`config.mk`:
```
export PLATFORM = ihp-sg13g2
export DESIGN_NAME = spi_slave_rx
export DESIGN_NICKNAME = d
export VERILOG_FILES = /design/src/rtl/spi_slave_rx.sv
export SDC_FILE = /design/constraint.sdc
export NUM_CORES = 1
export LEC_CHECK = 0
export BUFFER_PORTS_ARGS = -buffer_cell sg13g2_buf_2
export CAP_MARGIN = 20
export CORE_MARGIN = 25
export CORE_UTILIZATION = 45
export DETAILED_ROUTE_END_ITERATION = 10
export HOLD_SLACK_MARGIN = 0.02
export PLACE_DENSITY = 0.75
export SETUP_SLACK_MARGIN = 0.1
export SKIP_LAST_GASP = 1
export SYNTH_ARGS = -nofsm -noshare
export SYNTH_HDL_FRONTEND = slang
export SYNTH_SLANG_ARGS = --single-unit
```
`constraint.sdc`:
```
create_clock -name clk -period 2.33 [get_ports clk]
set_clock_uncertainty 0.15 [all_clocks]
set_input_delay 0.466 -clock clk [delete_from_list [all_inputs] [get_ports clk]]
set_output_delay 0.466 -clock clk [all_outputs]
set_load 0.005 [all_outputs]
```
`src/rtl/spi_slave_rx.sv`:
```
// SPI slave receiver: synchronizes the master's SPI signals into the clk domain,
// assembles MSB-first frames and buffers complete words in a first-word fall-through FIFO.
module spi_slave_rx #(
    parameter int DATA_W     = 16,
    parameter int FIFO_DEPTH = 4
) (
    input  logic                          clk,
    input  logic                          rst,
    input  logic                          spi_ssal,
    input  logic                          spi_mclk,
    input  logic                          spi_dat,
    input  logic                          rd_en,
    input  logic                          err_clr,
    output logic [DATA_W-1:0]             dat_out,
    output logic                          empty,
    output logic                          full,
    output logic [$clog2(FIFO_DEPTH):0]   level,
    output logic [4:0]                    bit_count,
    output logic                          busy,
    output logic                          frame_err,
    output logic                          ovf
);

    localparam int AW    = $clog2(FIFO_DEPTH);
    localparam int LVL_W = AW + 1;
    localparam logic [AW-1:0]    PTR_ONE  = 1;
    localparam logic [LVL_W-1:0] LVL_ONE  = 1;
    localparam logic [LVL_W-1:0] LVL_FULL = LVL_W'(FIFO_DEPTH);
    localparam logic [4:0]       LAST_BIT = 5'(DATA_W - 1);

    typedef enum logic {IDLE = 1'b0, SHIFT = 1'b1} state_t;

    state_t            state;
    logic              ssal_meta, ssal_sync;
    logic              mclk_meta, mclk_sync, mclk_prev;
    logic              dat_meta, dat_sync;
    logic [1:0]        settle;
    logic              armed;
    logic [DATA_W-1:0] shreg;

    logic [DATA_W-1:0] mem [FIFO_DEPTH];
    logic [AW-1:0]     wr_ptr, rd_ptr;

    logic              mclk_rise, last_bit, push, abort, pop, wr_ok, drop;
    logic [DATA_W-1:0] word;

    // settle[1] marks the point where ssal_sync carries a real sample rather than its reset value
    always_ff @(posedge clk or posedge rst) begin
        if (rst) begin
            ssal_meta <= 1'b1;
            ssal_sync <= 1'b1;
            mclk_meta <= 1'b0;
            mclk_sync <= 1'b0;
            mclk_prev <= 1'b0;
            dat_meta  <= 1'b0;
            dat_sync  <= 1'b0;
            settle    <= 2'b00;
        end else begin
            ssal_meta <= spi_ssal;
            ssal_sync <= ssal_meta;
            mclk_meta <= spi_mclk;
            mclk_sync <= mclk_meta;
            mclk_prev <= mclk_sync;
            dat_meta  <= spi_dat;
            dat_sync  <= dat_meta;
            settle    <= {settle[0], 1'b1};
        end
    end

    assign mclk_rise = mclk_sync & ~mclk_prev;
    assign last_bit  = (bit_count == LAST_BIT);
    assign word      = {shreg[DATA_W-2:0], dat_sync};
    assign push      = (state == SHIFT) & ~ssal_sync & mclk_rise & last_bit;
    assign abort     = (state == SHIFT) & ssal_sync & (bit_count != 5'd0);
    assign busy      = (state == SHIFT);

    // armed is only set by seeing ssal high after reset, so a frame cut by reset is not resumed
    always_ff @(posedge clk or posedge rst) begin
        if (rst) begin
            state     <= IDLE;
            shreg     <= '0;
            bit_count <= 5'd0;
            armed     <= 1'b0;
        end else begin
            case (state)
                IDLE: begin
                    if (settle[1] && ssal_sync)
                        armed <= 1'b1;
                    if (armed && !ssal_sync)
                        state <= SHIFT;
                end
                SHIFT: begin
                    if (ssal_sync) begin
                        state     <= IDLE;
                        shreg     <= '0;
                        bit_count <= 5'd0;
                    end else if (mclk_rise) begin
                        shreg     <= word;
                        bit_count <= last_bit ? 5'd0 : bit_count + 5'd1;
                    end
                end
                default: state <= IDLE;
            endcase
        end
    end

    assign empty   = (level == '0);
    assign full    = (level == LVL_FULL);
    assign pop     = rd_en & ~empty;
    assign wr_ok   = push & (~full | pop);
    assign drop    = push & full & ~pop;
    assign dat_out = empty ? '0 : mem[rd_ptr];

    always_ff @(posedge clk or posedge rst) begin
        if (rst) begin
            wr_ptr <= '0;
            rd_ptr <= '0;
            level  <= '0;
        end else begin
            if (wr_ok)
                wr_ptr <= wr_ptr + PTR_ONE;
            if (pop)
                rd_ptr <= rd_ptr + PTR_ONE;
            case ({wr_ok, pop})
                2'b10:   level <= level + LVL_ONE;
                2'b01:   level <= level - LVL_ONE;
                default: level <= level;
            endcase
        end
    end

    // when full, a simultaneous pop frees the slot wr_ptr points at, so the write is safe
    always_ff @(posedge clk) begin
        if (wr_ok)
            mem[wr_ptr] <= word;
    end

    always_ff @(posedge clk or posedge rst) begin
        if (rst) begin
            frame_err <= 1'b0;
            ovf       <= 1'b0;
        end else begin
            if (abort)
                frame_err <= 1'b1;
            else if (err_clr)
                frame_err <= 1'b0;
            if (drop)
                ovf <= 1'b1;
            else if (err_clr)
                ovf <= 1'b0;
        end
    end

endmodule

```
-- Yosys cells after proc, flatten, opt, wreduce, memory -nomap -nowiden
Memories as Yosys holds them, arrays and structs flattened.
Index checks and enable logic that the tools add are counted.
- register bits: 40
- bits in latches: 0
- bits in writable memories: 64
- ROM bits: 0
- input port bits: 7
- output and inout port bits: 29
- word-level logic and storage cells: 70
- memories: 1
- add/subtract/negate cells: 5
- multipliers: 0
- divide/modulo/power cells: 0
- magnitude comparators: 0
- eq/ne operators: 4
- shift-type cells: 0
- mux-type cells: 15
- bitwise gates (word level): 17
- reduce and logical (&&, ||, !) cells: 11
- memory list (name ; depth ; width ; rd ports ; clocked after memory_dff ; write ports ; RTL line ; source):
    mem ; 4 ; 16 ; 1 ; 0 ; 1 ; 41 ; logic [DATA_W-1:0] mem [FIFO_DEPTH];
- operators by type and width (kind ; number):
    two-way mux 15 bit ; 2
    two-way mux 16 bit ; 1
    two-way mux 5 bit ; 3
    bitwise AND 1 bit ; 10
    nonzero test 2 bit ; 4
    two-way mux 1 bit ; 7
    NOT 1 bit ; 6
    one-hot mux 3 bit (2 select lines) ; 1
    adder 5 x 1 -> 5 bit, second input constant ; 1
    equality test 5 x 4 -> 1 bit, second input constant ; 1
    nonzero test 5 bit ; 1
    adder 2 x 1 -> 2 bit, second input constant ; 2
    AND reduction 2 bit ; 2
    adder 3 x 1 -> 3 bit, second input constant ; 1
    equality test 3 bit, second input constant ; 1
    zero test 3 bit ; 1
    subtractor 3 x 1 -> 3 bit, second input constant ; 1
    equality test 2 x 1 -> 1 bit, second input constant ; 1
    equality test 2 bit, second input constant ; 1
    logical AND 1 bit ; 2
    one-hot mux 1 bit (2 select lines) ; 1
    zero test 1 bit ; 1
    bitwise OR 1 bit ; 1

-- Longest topological paths before layout
Gate-level depths: netlist of run 1.
- word-level depth: 7
- depth in mapped cells: 6
- mapped depth without buffers: 5

-- Least setup slack after synthesis of run 1
Ideal clock, no wire load.
- path kind: reg-to-output
- start: reg rd_ptr[0]
- end: out dat_out[10]
- arrival time: 1195 ps
- setup slack: 519 ps
- cell stages (with the launch flop): 5
- cell sequence: dfrbpq_1 -> buf_1 -> buf_1 -> mux4_1 -> nor2b_1
- longest elaborated chain between the ends: 2
- ends and longest elaborated chain (element ; RTL line ; source):
    start, declared ; 42 ; logic [AW-1:0] wr_ptr, rd_ptr;
    start signal, assigned ; 123 ; rd_ptr <= rd_ptr + PTR_ONE;
    memory (4 x 16 bit) ; n/a ;
    two-way mux 16 bit ; 112 ; assign dat_out = empty ? '0 : mem[rd_ptr];
    end, declared ; 14 ; output logic [DATA_W-1:0] dat_out,
No other way between the ends.

-- Worst setup path in the final report of run 1
- start: reg rd_ptr[0]
- end: out dat_out[0]
The elaborated chain is that of the path after synthesis.

==> flow_summary_export.csv, run 1 <==
group,metric,value,unit
outcome,outcome,"complete, but fails checks",
outcome,violations,"fanout limit",
floorplanning,rows,35,
floorplanning,core,0.01778,mm²
logic_synthesis,avgSynthCellArea,25.14,µm²
cts,cts_buffers,17,
setup_path,critPathSlowestCell,"dfrbpq_1",
floorplanning,start_util,0.4623,
setup_path,cp-start-kind,"register",
cts,cts-htree-levels,4,
worst_hold_path,hp-start,"dat_meta$_DFF_PP0_",
cts,clock_sinks,104,
route,drt_iter0_markers,110,
route,routed-via-count,2732,
route,post_drt_wl_per_cell,26.10,µm
logic_synthesis,synth_top_area_share,0.6198,
logic_synthesis,ys_seq_area_frac,0.6198,
setup_path,critPathMaxFanout,6,
logic_synthesis,ys_warn_count,1,
cts,cts_buffer_depth,2,
setup_path,rr_startpoint,"ssal_sync$_DFF_PP1_",
setup_path,critPathRequiredTime,1710,ps
logic_synthesis,yosys.area.top_type,"dfrbpq_1",
placement,placed_cell_area,0.009085,mm²
timing,rsz0062_at_grt,"no",
timing,final_hold_viol_count,0,
flow_run,cap_viol_max_count,0,
route,wl,12160,µm
cts,ctsRootBufferMaster,"buf_4",
timing,slew_viol_final,0,
global_route,antenna_found_initial,0,
floorplanning,io_pins,36,
power_and_ir_drop,leakagePower,566.4,nW
timing,fin_crit_sh,0.8914,
layout,fin_nets,467,
timing,setup_viol,0,
setup_path,worstPathArrival,1460,ps
cts,clk_latency,340,ps
floorplanning,die_y,185.2,µm
placement,dp_hpwl,9132,µm
power_and_ir_drop,power_density,376.8,mW/mm²
setup_path,critical_path.cell_chain,"buf_1 -> mux4_1 -> nor2b_1 -> buf_2",
timing,slew_headroom,0.8563,
timing,hold_slack,44.24,ps
route,drtAntennaViolNets,0,
cts,cts_setup_buffers,0,
worst_hold_path,hold_end,"dat_sync$_DFF_PP0_",
global_route,grt-ovfl-total,0,
setup_path,regToRegEndpoint,"mem[0][7]$_DFFE_PP_",
timing,fmaxAchievable,0.4815,GHz
logic_synthesis,syn_area,0.008221,mm²
logic_synthesis,syn_inst,327,
logic_synthesis,synth_area_leaders,"dfrbpq_1 (62%), mux2_1 (15%), mux4_1 (7.4%), a22oi_1 (2.1%), nor2b_1 (1.9%)",
layout,final_common_cell,"dfrbpq_1",
worst_hold_path,holdPathStages,0,
setup_path,r2r_setup_slack,540,ps
layout,antennaDiodeCount,0,
setup_path,max_stage_delay,350,ps
cts,cts_tree,"built",
global_route,grt_use_total,0.05067,
worst_hold_path,hold_class,"reg -> reg",
layout,drive_gt1_frac,0.1288,
logic_synthesis,synth-seq-cells,104,
timing,worst_slew_pin_slew,360.4,ps
timing,min_period,2077,ps
power_and_ir_drop,peakVddDrop,5.218,mV
placement,placed_cells,441,
layout,layout_common_cells,"dfrbpq_1 (104), mux2_1 (66), tiehi (65), buf_2 (37), inv_1 (36)",
setup_path,cp-end-kind,"output pin",
route,via_per_inst,5.863,
layout,syn_to_final_growth,15.80,%
placement,pre_cts_slack,415.7,ps
logic_synthesis,ys_types,35,
placement,io_buffers,35,
global_route,grt_pass1_vias,3068,
timing,fin_ws,253.1,ps
logic_synthesis,synth_ff_type,"dfrbpq_1",
placement,gp_congestion,0.4792,
layout,fin_area,0.009520,mm²
cts,cts_hold_buf,0,
layout,final_cells,466,
setup_path,critPathKind,"reg -> out",
timing,tns,0,ps
floorplanning,n_tap_cell,0,
layout,fin_util,0.5354,
global_route,grt_pass1_wl,19790,µm
setup_path,rr_worst_depth,6,
cts,path_clk_slew,40,ps
route,dr.pass1.iters,4,
floorplanning,die_w,185.2,µm
global_route,grt_max_degree,17,
power_and_ir_drop,p_total,3.588,mW
cts,post_cts_resized,0,
route,route.detailed.drc,0,
timing,drv_fanout,1,
floorplanning,die_area,0.03428,mm²
-- layout make-up --
cell class | count | area, µm²
Clock inverter | 8 | 43.55
Inverter | 28 | 152.4
Clock buffer | 17 | 391.9
Timing Repair Buffer | 64 | 531.6
Sequential cell | 104 | 5095
Multi-Input combinational cell | 180 | 2834
Fill cell | 942 | 8261
Tie cell | 65 | 471.7
-- power by group --
| part | switching [mW] | total, mW | internal (mW) |
|---|---|---|---|
| logic | 0.0640 | 0.188 | 0.124 |
| clock network | 0.423 | 0.952 | 0.529 |
| registers | 0.0214 | 2.45 | 2.43 |
| total | 0.508 | 3.59 | 3.08 |
-- flip-flops by register name, summed over array words and instances (netlist names), 2 cells and up --
name,count
bit_count,5
settle,2
level,3
rd_ptr,2
shreg,15
wr_ptr,2
mem,64
-- synth_stat cells, types with 2 or more instances --
master / count
nor2b_1: 17
nor2_1: 8
nand3b_1: 3
a21o_1: 4
nand2_2: 2
nand3_1: 3
nor4_1: 2
nor4_2: 2
buf_1: 8
xnor2_1: 3
buf_2: 4
xor2_1: 2
nor3_1: 5
nand2b_1: 4
dfrbpq_1: 104
nand4_1: 2
mux4_1: 16
o21ai_1: 7
mux2_1: 66
a221oi_1: 2
nand2_1: 4
a22oi_1: 16
inv_1: 28
a21oi_1: 4
-- per-layer routing --
layer   track usage  wire length [µm]  vias up
Metal4            0                47        0
Metal5            0                 0        -
Metal1            -                 -     1475
Metal2       0.1195              6364     1241
Metal3      0.08653              5751       16
-- how the worst max path moves through the flow --
stage	start	to	slack (ps)	depth (start not counted)
after floorplan	rd_ptr[0]$_DFFE_PP0P_	dat_out[10]	520	4
after global placement	rd_en	mem[0][10]$_DFFE_PP_	510	7
after detailed placement	rd_en	mem[0][7]$_DFFE_PP_	420	7
after CTS	rd_ptr[0]$_DFFE_PP0P_	dat_out[0]	240	4
after global routing	rd_ptr[0]$_DFFE_PP0P_	dat_out[0]	170	4
final	rd_ptr[0]$_DFFE_PP0P_	dat_out[0]	250	4
-- worst max-delay path: cells and delay by family (launching register included) --
kind	cells	cell delay [ps]
flip-flops	1	350
buffers and inverters	2	390
AND/OR/NAND/NOR	1	80
multiplexers	1	300
-- cell families (layout without fill, tap and decap cells) --
kind of cell | after synthesis | count (layout) | synth area share
XOR/XNOR | 5 | 5 | 0.008829
buffers and inverters | 42 | 117 | 0.03465
flip-flops | 104 | 104 | 0.6198
AO/OA/AOI/OAI | 33 | 33 | 0.04297
multiplexers | 82 | 82 | 0.2198
other | 1 | 65 | 0.0008829
AND/OR/NAND/NOR | 60 | 60 | 0.07306
Note: power is estimated with default switching activity, not from simulation.
==> inputs of run 2 (changes only) <==
CORE_ASPECT_RATIO = 1.25   (was default)
PLACE_DENSITY = 0.77   (was 0.75)
clock period = 1.7 ns   (was 2.33 ns; I/O delays follow)
==> run 2 against run 1 <==
The flow still finishes with violations (fanout limit); sequential power rose by 37%; clock power rose by 130%; die area rose by 0.25%; critical path depth did not move; combinational power rose by 54%; wire length rose by 6.6%; largest cell class unchanged.
==> flow_summary_export.csv, run 2 (synthesis results as in run 1) <==
group,metric,value,unit
outcome,outcome,"complete, but fails checks",
outcome,violations,"fanout limit",
global_route,grt_use_total,0.05391,
global_route,antenna_found_initial,0,
timing,worst_slew_pin_slew,221.7,ps
floorplanning,die_area,0.03437,mm²
route,via_per_inst,5.687,
cts,path_clk_slew,30,ps
setup_path,critPathMaxFanout,8,
floorplanning,die_y,201.1,µm
cts,cts_tree,"built",
setup_path,cp-end-kind,"output pin",
floorplanning,die_w,170.9,µm
placement,gp_congestion,0.4770,
setup_path,r2r_setup_slack,160,ps
power_and_ir_drop,power_density,569.5,mW/mm²
route,wl_metal2,7815,µm
timing,slew_headroom,0.9116,
setup_path,worstPathArrival,1060,ps
timing,drv_fanout,1,
cts,cts_buffer_depth,2,
layout,fillers,862,
layout,final_cells,489,
route,route.detailed.drc,0,
layout,drive_gt1_frac,0.1779,
layout,top_regs,"mem x64, shreg x15, bit_count x5",
timing,fin_crit_sh,0.9124,
cts,clk_latency,300,ps
cts,ctsRootBufferMaster,"buf_8",
timing,fin_ws,149.0,ps
flow_run,cap_viol_max_count,0,
route,detailroute.wirelength.metal4,183,µm
global_route,grt_max_degree,17,
route,drtAntennaViolNets,0,
cts,cts_buffers,17,
worst_hold_path,hold_class,"reg -> reg",
timing,fmaxAchievable,0.6447,GHz
timing,slew_viol_final,0,
power_and_ir_drop,peakVddDrop,6.839,mV
global_route,grt-ovfl-total,0,
route,dr.pass1.iters,6,
placement,io_buffers,35,
floorplanning,n_tap_cell,0,
setup_path,critPathKind,"reg -> out",
route,routed-via-count,2781,
layout,fin_nets,483,
floorplanning,io_pins,36,
global_route,grt_pass1_vias,2953,
layout,antennaDiodeCount,0,
power_and_ir_drop,leakagePower,538.6,nW
placement,pre_cts_slack,82.46,ps
floorplanning,start_util,0.4647,
floorplanning,core,0.01769,mm²
layout,final_common_cell,"dfrbpq_1",
placement,dp_hpwl,9394,µm
cts,clock_sinks,104,
setup_path,cp-start-kind,"register",
route,wl,12970,µm
layout,layout_common_cells,"dfrbpq_1 (97), mux2_1 (66), tiehi (65), buf_2 (45), inv_1 (36)",
timing,min_period,1551,ps
cts,cts-htree-levels,4,
floorplanning,rows,39,
layout,top_register,"mem",
timing,rsz0062_at_grt,"yes",
placement,placed_cells,445,
layout,syn_to_final_growth,24.30,%
timing,final_hold_viol_count,0,
timing,setup_viol,0,
route,wl_metal3,4970,µm
layout,largest_reg_flops,64,
timing,tns,0,ps
global_route,grt_pass1_wl,20350,µm
setup_path,critPathRequiredTime,1210,ps
route,drt_iter0_markers,187,
route,post_drt_wl_per_cell,26.52,µm
==> run 2: cell type report <==
type	instances	area, µm²	area share
Clock inverter	8	43.55	0.004261
Inverter	28	152.4	0.01491
Tie cell	65	471.7	0.04616
Timing Repair Buffer	80	798.3	0.07813
Multi-Input combinational cell	180	2845	0.2784
Clock buffer	24	800.2	0.07830
Sequential cell	104	5108	0.4998
==> run 2: repair_timing <==
action	in CTS	in global routing
pin swaps	1	2
hold buffers	3	0
endpoints found under the hold margin	3	0
setup buffers	2	7
setup endpoints to repair	24	59
resized for setup	9	9
==> run 2: per-stage QoR <==
| stage | area [µm²] | hold slack, ps | power, mW | utilization |
|---|---|---|---|---|
| detailed placement | 9188 | 36.33 | 3.655 | 0.5194 |
| CTS | 10130 | 44.62 | 5.852 | 0.5727 |
| floorplan | 8691 | 33.58 | 3.604 | - |
| finish | 10220 | 42.99 | 5.820 | 0.5776 |
| global placement | 9188 | 35.68 | 3.652 | 0.5194 |
| global route | 10220 | 45.97 | 5.974 | 0.5776 |
==> run 2: worst paths after layout <==
check | start | to | depth (start not counted)
max | rd_ptr[0]$_DFFE_PP0P_ | dat_out[13] | 4
min | ssal_meta$_DFF_PP1_ | ssal_sync$_DFF_PP1_ | 0
max reg2reg | busy$_DFF_PP0_ | mem[1][8]$_DFFE_PP_ | 6
min reg2reg | ssal_meta$_DFF_PP1_ | ssal_sync$_DFF_PP1_ | 0
max in group asynchronous | rst | shreg[14]$_DFFE_PP0P_ | 4
min in group asynchronous | rst | bit_count[1]$_DFFE_PP0P_ | 2
==> run 2: routing by layer <==
layer	up-vias	track usage	part of all wire
Metal5	-	0	0
Metal1	1511	-	-
Metal2	1232	0.1476	0.60
Metal3	38	0.07636	0.38
Metal4	0	0	0.014
==> run 2: worst max-delay path: stages, from the launching register on <==
cell and delay, ps:
dfrbpq_2 200, buf_8 100, mux4_1 200, nor2b_1 150, buf_2 110
==> run 2: power breakdown <==
part           internal (mW)  total [mW]  switching, mW
combinational          0.188       0.290          0.102
clock                   1.47        2.18          0.708
sequential              3.33        3.35         0.0191
==> inputs of run 3 (changes only) <==
CORE_UTILIZATION = 35   (was 45)
PLACE_DENSITY = 0.65   (was 0.77)
==> run 3 against run 2 <==
The run still ends with fanout limit unresolved; critical path type unchanged; critical endpoint is now dat_out[4]; worst setup slack got worse by 24 ps; clock power barely moved; largest cell class unchanged; cell area hardly changed; first-iteration DRC count shrank 25%; wire length rose by 2.6%.
==> flow_summary_export.csv, run 3 (synthesis results as in run 1) <==
group,metric,value,unit
floorplanning,rows,44,
cts,clk_latency,300,ps
power_and_ir_drop,p_total,5.838,mW
setup_path,critPathRequiredTime,1210,ps
placement,placed_cells,443,
floorplanning,start_util,0.3626,
floorplanning,die_y,221.4,µm
worst_hold_path,hold_end,"mclk_sync$_DFF_PP0_",
floorplanning,die_w,187.1,µm
layout,syn_to_final_growth,24.26,%
timing,rsz0062_at_grt,"yes",
placement,io_buffers,35,
cts,cts_buffer_depth,2,
power_and_ir_drop,leakagePower,841.0,nW
outcome,violations,"fanout limit",
placement,pre_cts_slack,66.73,ps
route,wl,13310,µm
setup_path,cp-start-kind,"register",
cts,cts_buffers,17,
timing,fin_ws,124.5,ps
worst_hold_path,hold_class,"reg -> reg",
setup_path,r2r_setup_slack,160,ps
timing,final_hold_viol_count,0,
setup_path,cp-end-kind,"output pin",
timing,setup_viol,0,
global_route,grt_use_total,0.04554,
setup_path,regToRegEndpoint,"mem[1][11]$_DFFE_PP_",
timing,fin_crit_sh,0.9268,
flow_run,cap_viol_max_count,0,
layout,layout_common_cells,"dfrbpq_1 (99), mux2_1 (66), tiehi (65), buf_2 (41), inv_1 (36)",
setup_path,worstPathArrival,1090,ps
global_route,grt_max_degree,17,
setup_path,rr_startpoint,"busy$_DFF_PP0_",
route,drtAntennaViolNets,0,
layout,drive_gt1_frac,0.1801,
timing,fmaxAchievable,0.6347,GHz
cts,cts-htree-levels,4,
route,drt_iter0_markers,141,
layout,fin_nets,477,
timing,drv_fanout,1,
layout,top_regs,"mem x64, shreg x15, bit_count x5",
layout,top_register,"mem",
cts,path_clk_slew,30,ps
cts,clock_sinks,104,
setup_path,rr_worst_depth,6,
timing,worst_slew_pin_slew,246.7,ps
floorplanning,core,0.02267,mm²
setup_path,critPathMaxFanout,6,
cts,cts_tree,"built",
worst_hold_path,holdPathStages,0,
floorplanning,n_tap_cell,0,
global_route,antenna_found_initial,0,
outcome,outcome,"complete, but fails checks",
floorplanning,die_area,0.04141,mm²
route,post_drt_wl_per_cell,27.55,µm
layout,final_common_cell,"dfrbpq_1",
timing,tns,0,ps
power_and_ir_drop,peakVddDrop,13.45,mV
layout,antennaDiodeCount,0,
global_route,grt_pass1_vias,3017,
timing,min_period,1575,ps
global_route,grt_pass1_wl,20760,µm
power_and_ir_drop,power_density,571.5,mW/mm²
placement,gp_congestion,0.4518,
layout,fillers,1302,
layout,final_cells,483,
timing,slew_viol_final,0,
layout,fin_util,0.4505,
route,routed-via-count,2798,
route,route.detailed.drc,0,
setup_path,critPathKind,"reg -> out",
floorplanning,io_pins,36,
global_route,grt-ovfl-total,0,
route,via_per_inst,5.793,
route,dr.pass1.iters,4,
worst_hold_path,hp-start,"mclk_meta$_DFF_PP0_",
placement,dp_hpwl,9904,µm
cts,ctsRootBufferMaster,"buf_8",
layout,largest_reg_flops,64,
timing,slew_headroom,0.9016,
==> run 3: layout make-up <==
class                           count  area [µm²]  share of cell area
Multi-Input combinational cell    180        2843              0.2783
Tie cell                           65       471.7             0.04618
Clock buffer                       24       800.2             0.07833
Sequential cell                   104        5104              0.4996
Timing Repair Buffer               74       800.2             0.07833
Inverter                           28       152.4             0.01492
Clock inverter                      8       43.55            0.004263
==> run 3: critical path, stage by stage, from the launching register on <==
cell,delay (ps)
dfrbpq_1,220
buf_4,170
mux4_1,240
nor2b_1,80
buf_2,80
==> run 3: power breakdown <==
part           internal (mW)  total (mW)  switching (mW)
Clock                   1.47        2.20           0.727
Combinational          0.187       0.291           0.104
Sequential              3.33        3.35          0.0184
Total                   4.99        5.84           0.849
==> run 3: through the flow <==
| stage | hold WS (ps) | instance area [µm²] |
|---|---|---|
| global route | 46.65 | 10220 |
| global placement | 35.21 | 9183 |
| floorplan | 33.58 | 8691 |
| finish | 42.58 | 10220 |
| detailed placement | 34.22 | 9183 |
| CTS | 42.76 | 10100 |
==> run 3: layer usage <==
| metal | track usage | share of wire | routed length [µm] |
|---|---|---|---|
| Metal2 | 0.1215 | 0.59 | 7903 |
| Metal3 | 0.06639 | 0.40 | 5284 |
| Metal4 | 0 | 0.0089 | 119 |
| Metal5 | 0 | 0 | 0 |
==> run 3: how the worst max path moves through the flow <==
| stage | startpoint | endpoint | cells after the start |
|---|---|---|---|
| final | rd_ptr[0]$_DFFE_PP0P_ | dat_out[4] | 4 |
| after global routing | rd_ptr[0]$_DFFE_PP0P_ | dat_out[4] | 4 |
| after CTS | busy$_DFF_PP0_ | mem[1][7]$_DFFE_PP_ | 5 |
| after detailed placement | busy$_DFF_PP0_ | mem[1][3]$_DFFE_PP_ | 5 |
| after global placement | busy$_DFF_PP0_ | mem[1][9]$_DFFE_PP_ | 5 |
| after floorplan | bit_count[2]$_DFFE_PP0P_ | mem[0][10]$_DFFE_PP_ | 6 |
==> run 3: what timing repair did <==
| item | CTS | global route |
|---|---|---|
| setup buffers | 0 | 5 |
| endpoints found under the hold margin | 3 | 0 |
| pin swaps | 0 | 4 |
| hold buffers | 3 | 0 |
| setup endpoints to repair | 30 | 72 |
| resized for setup | 8 | 14 |
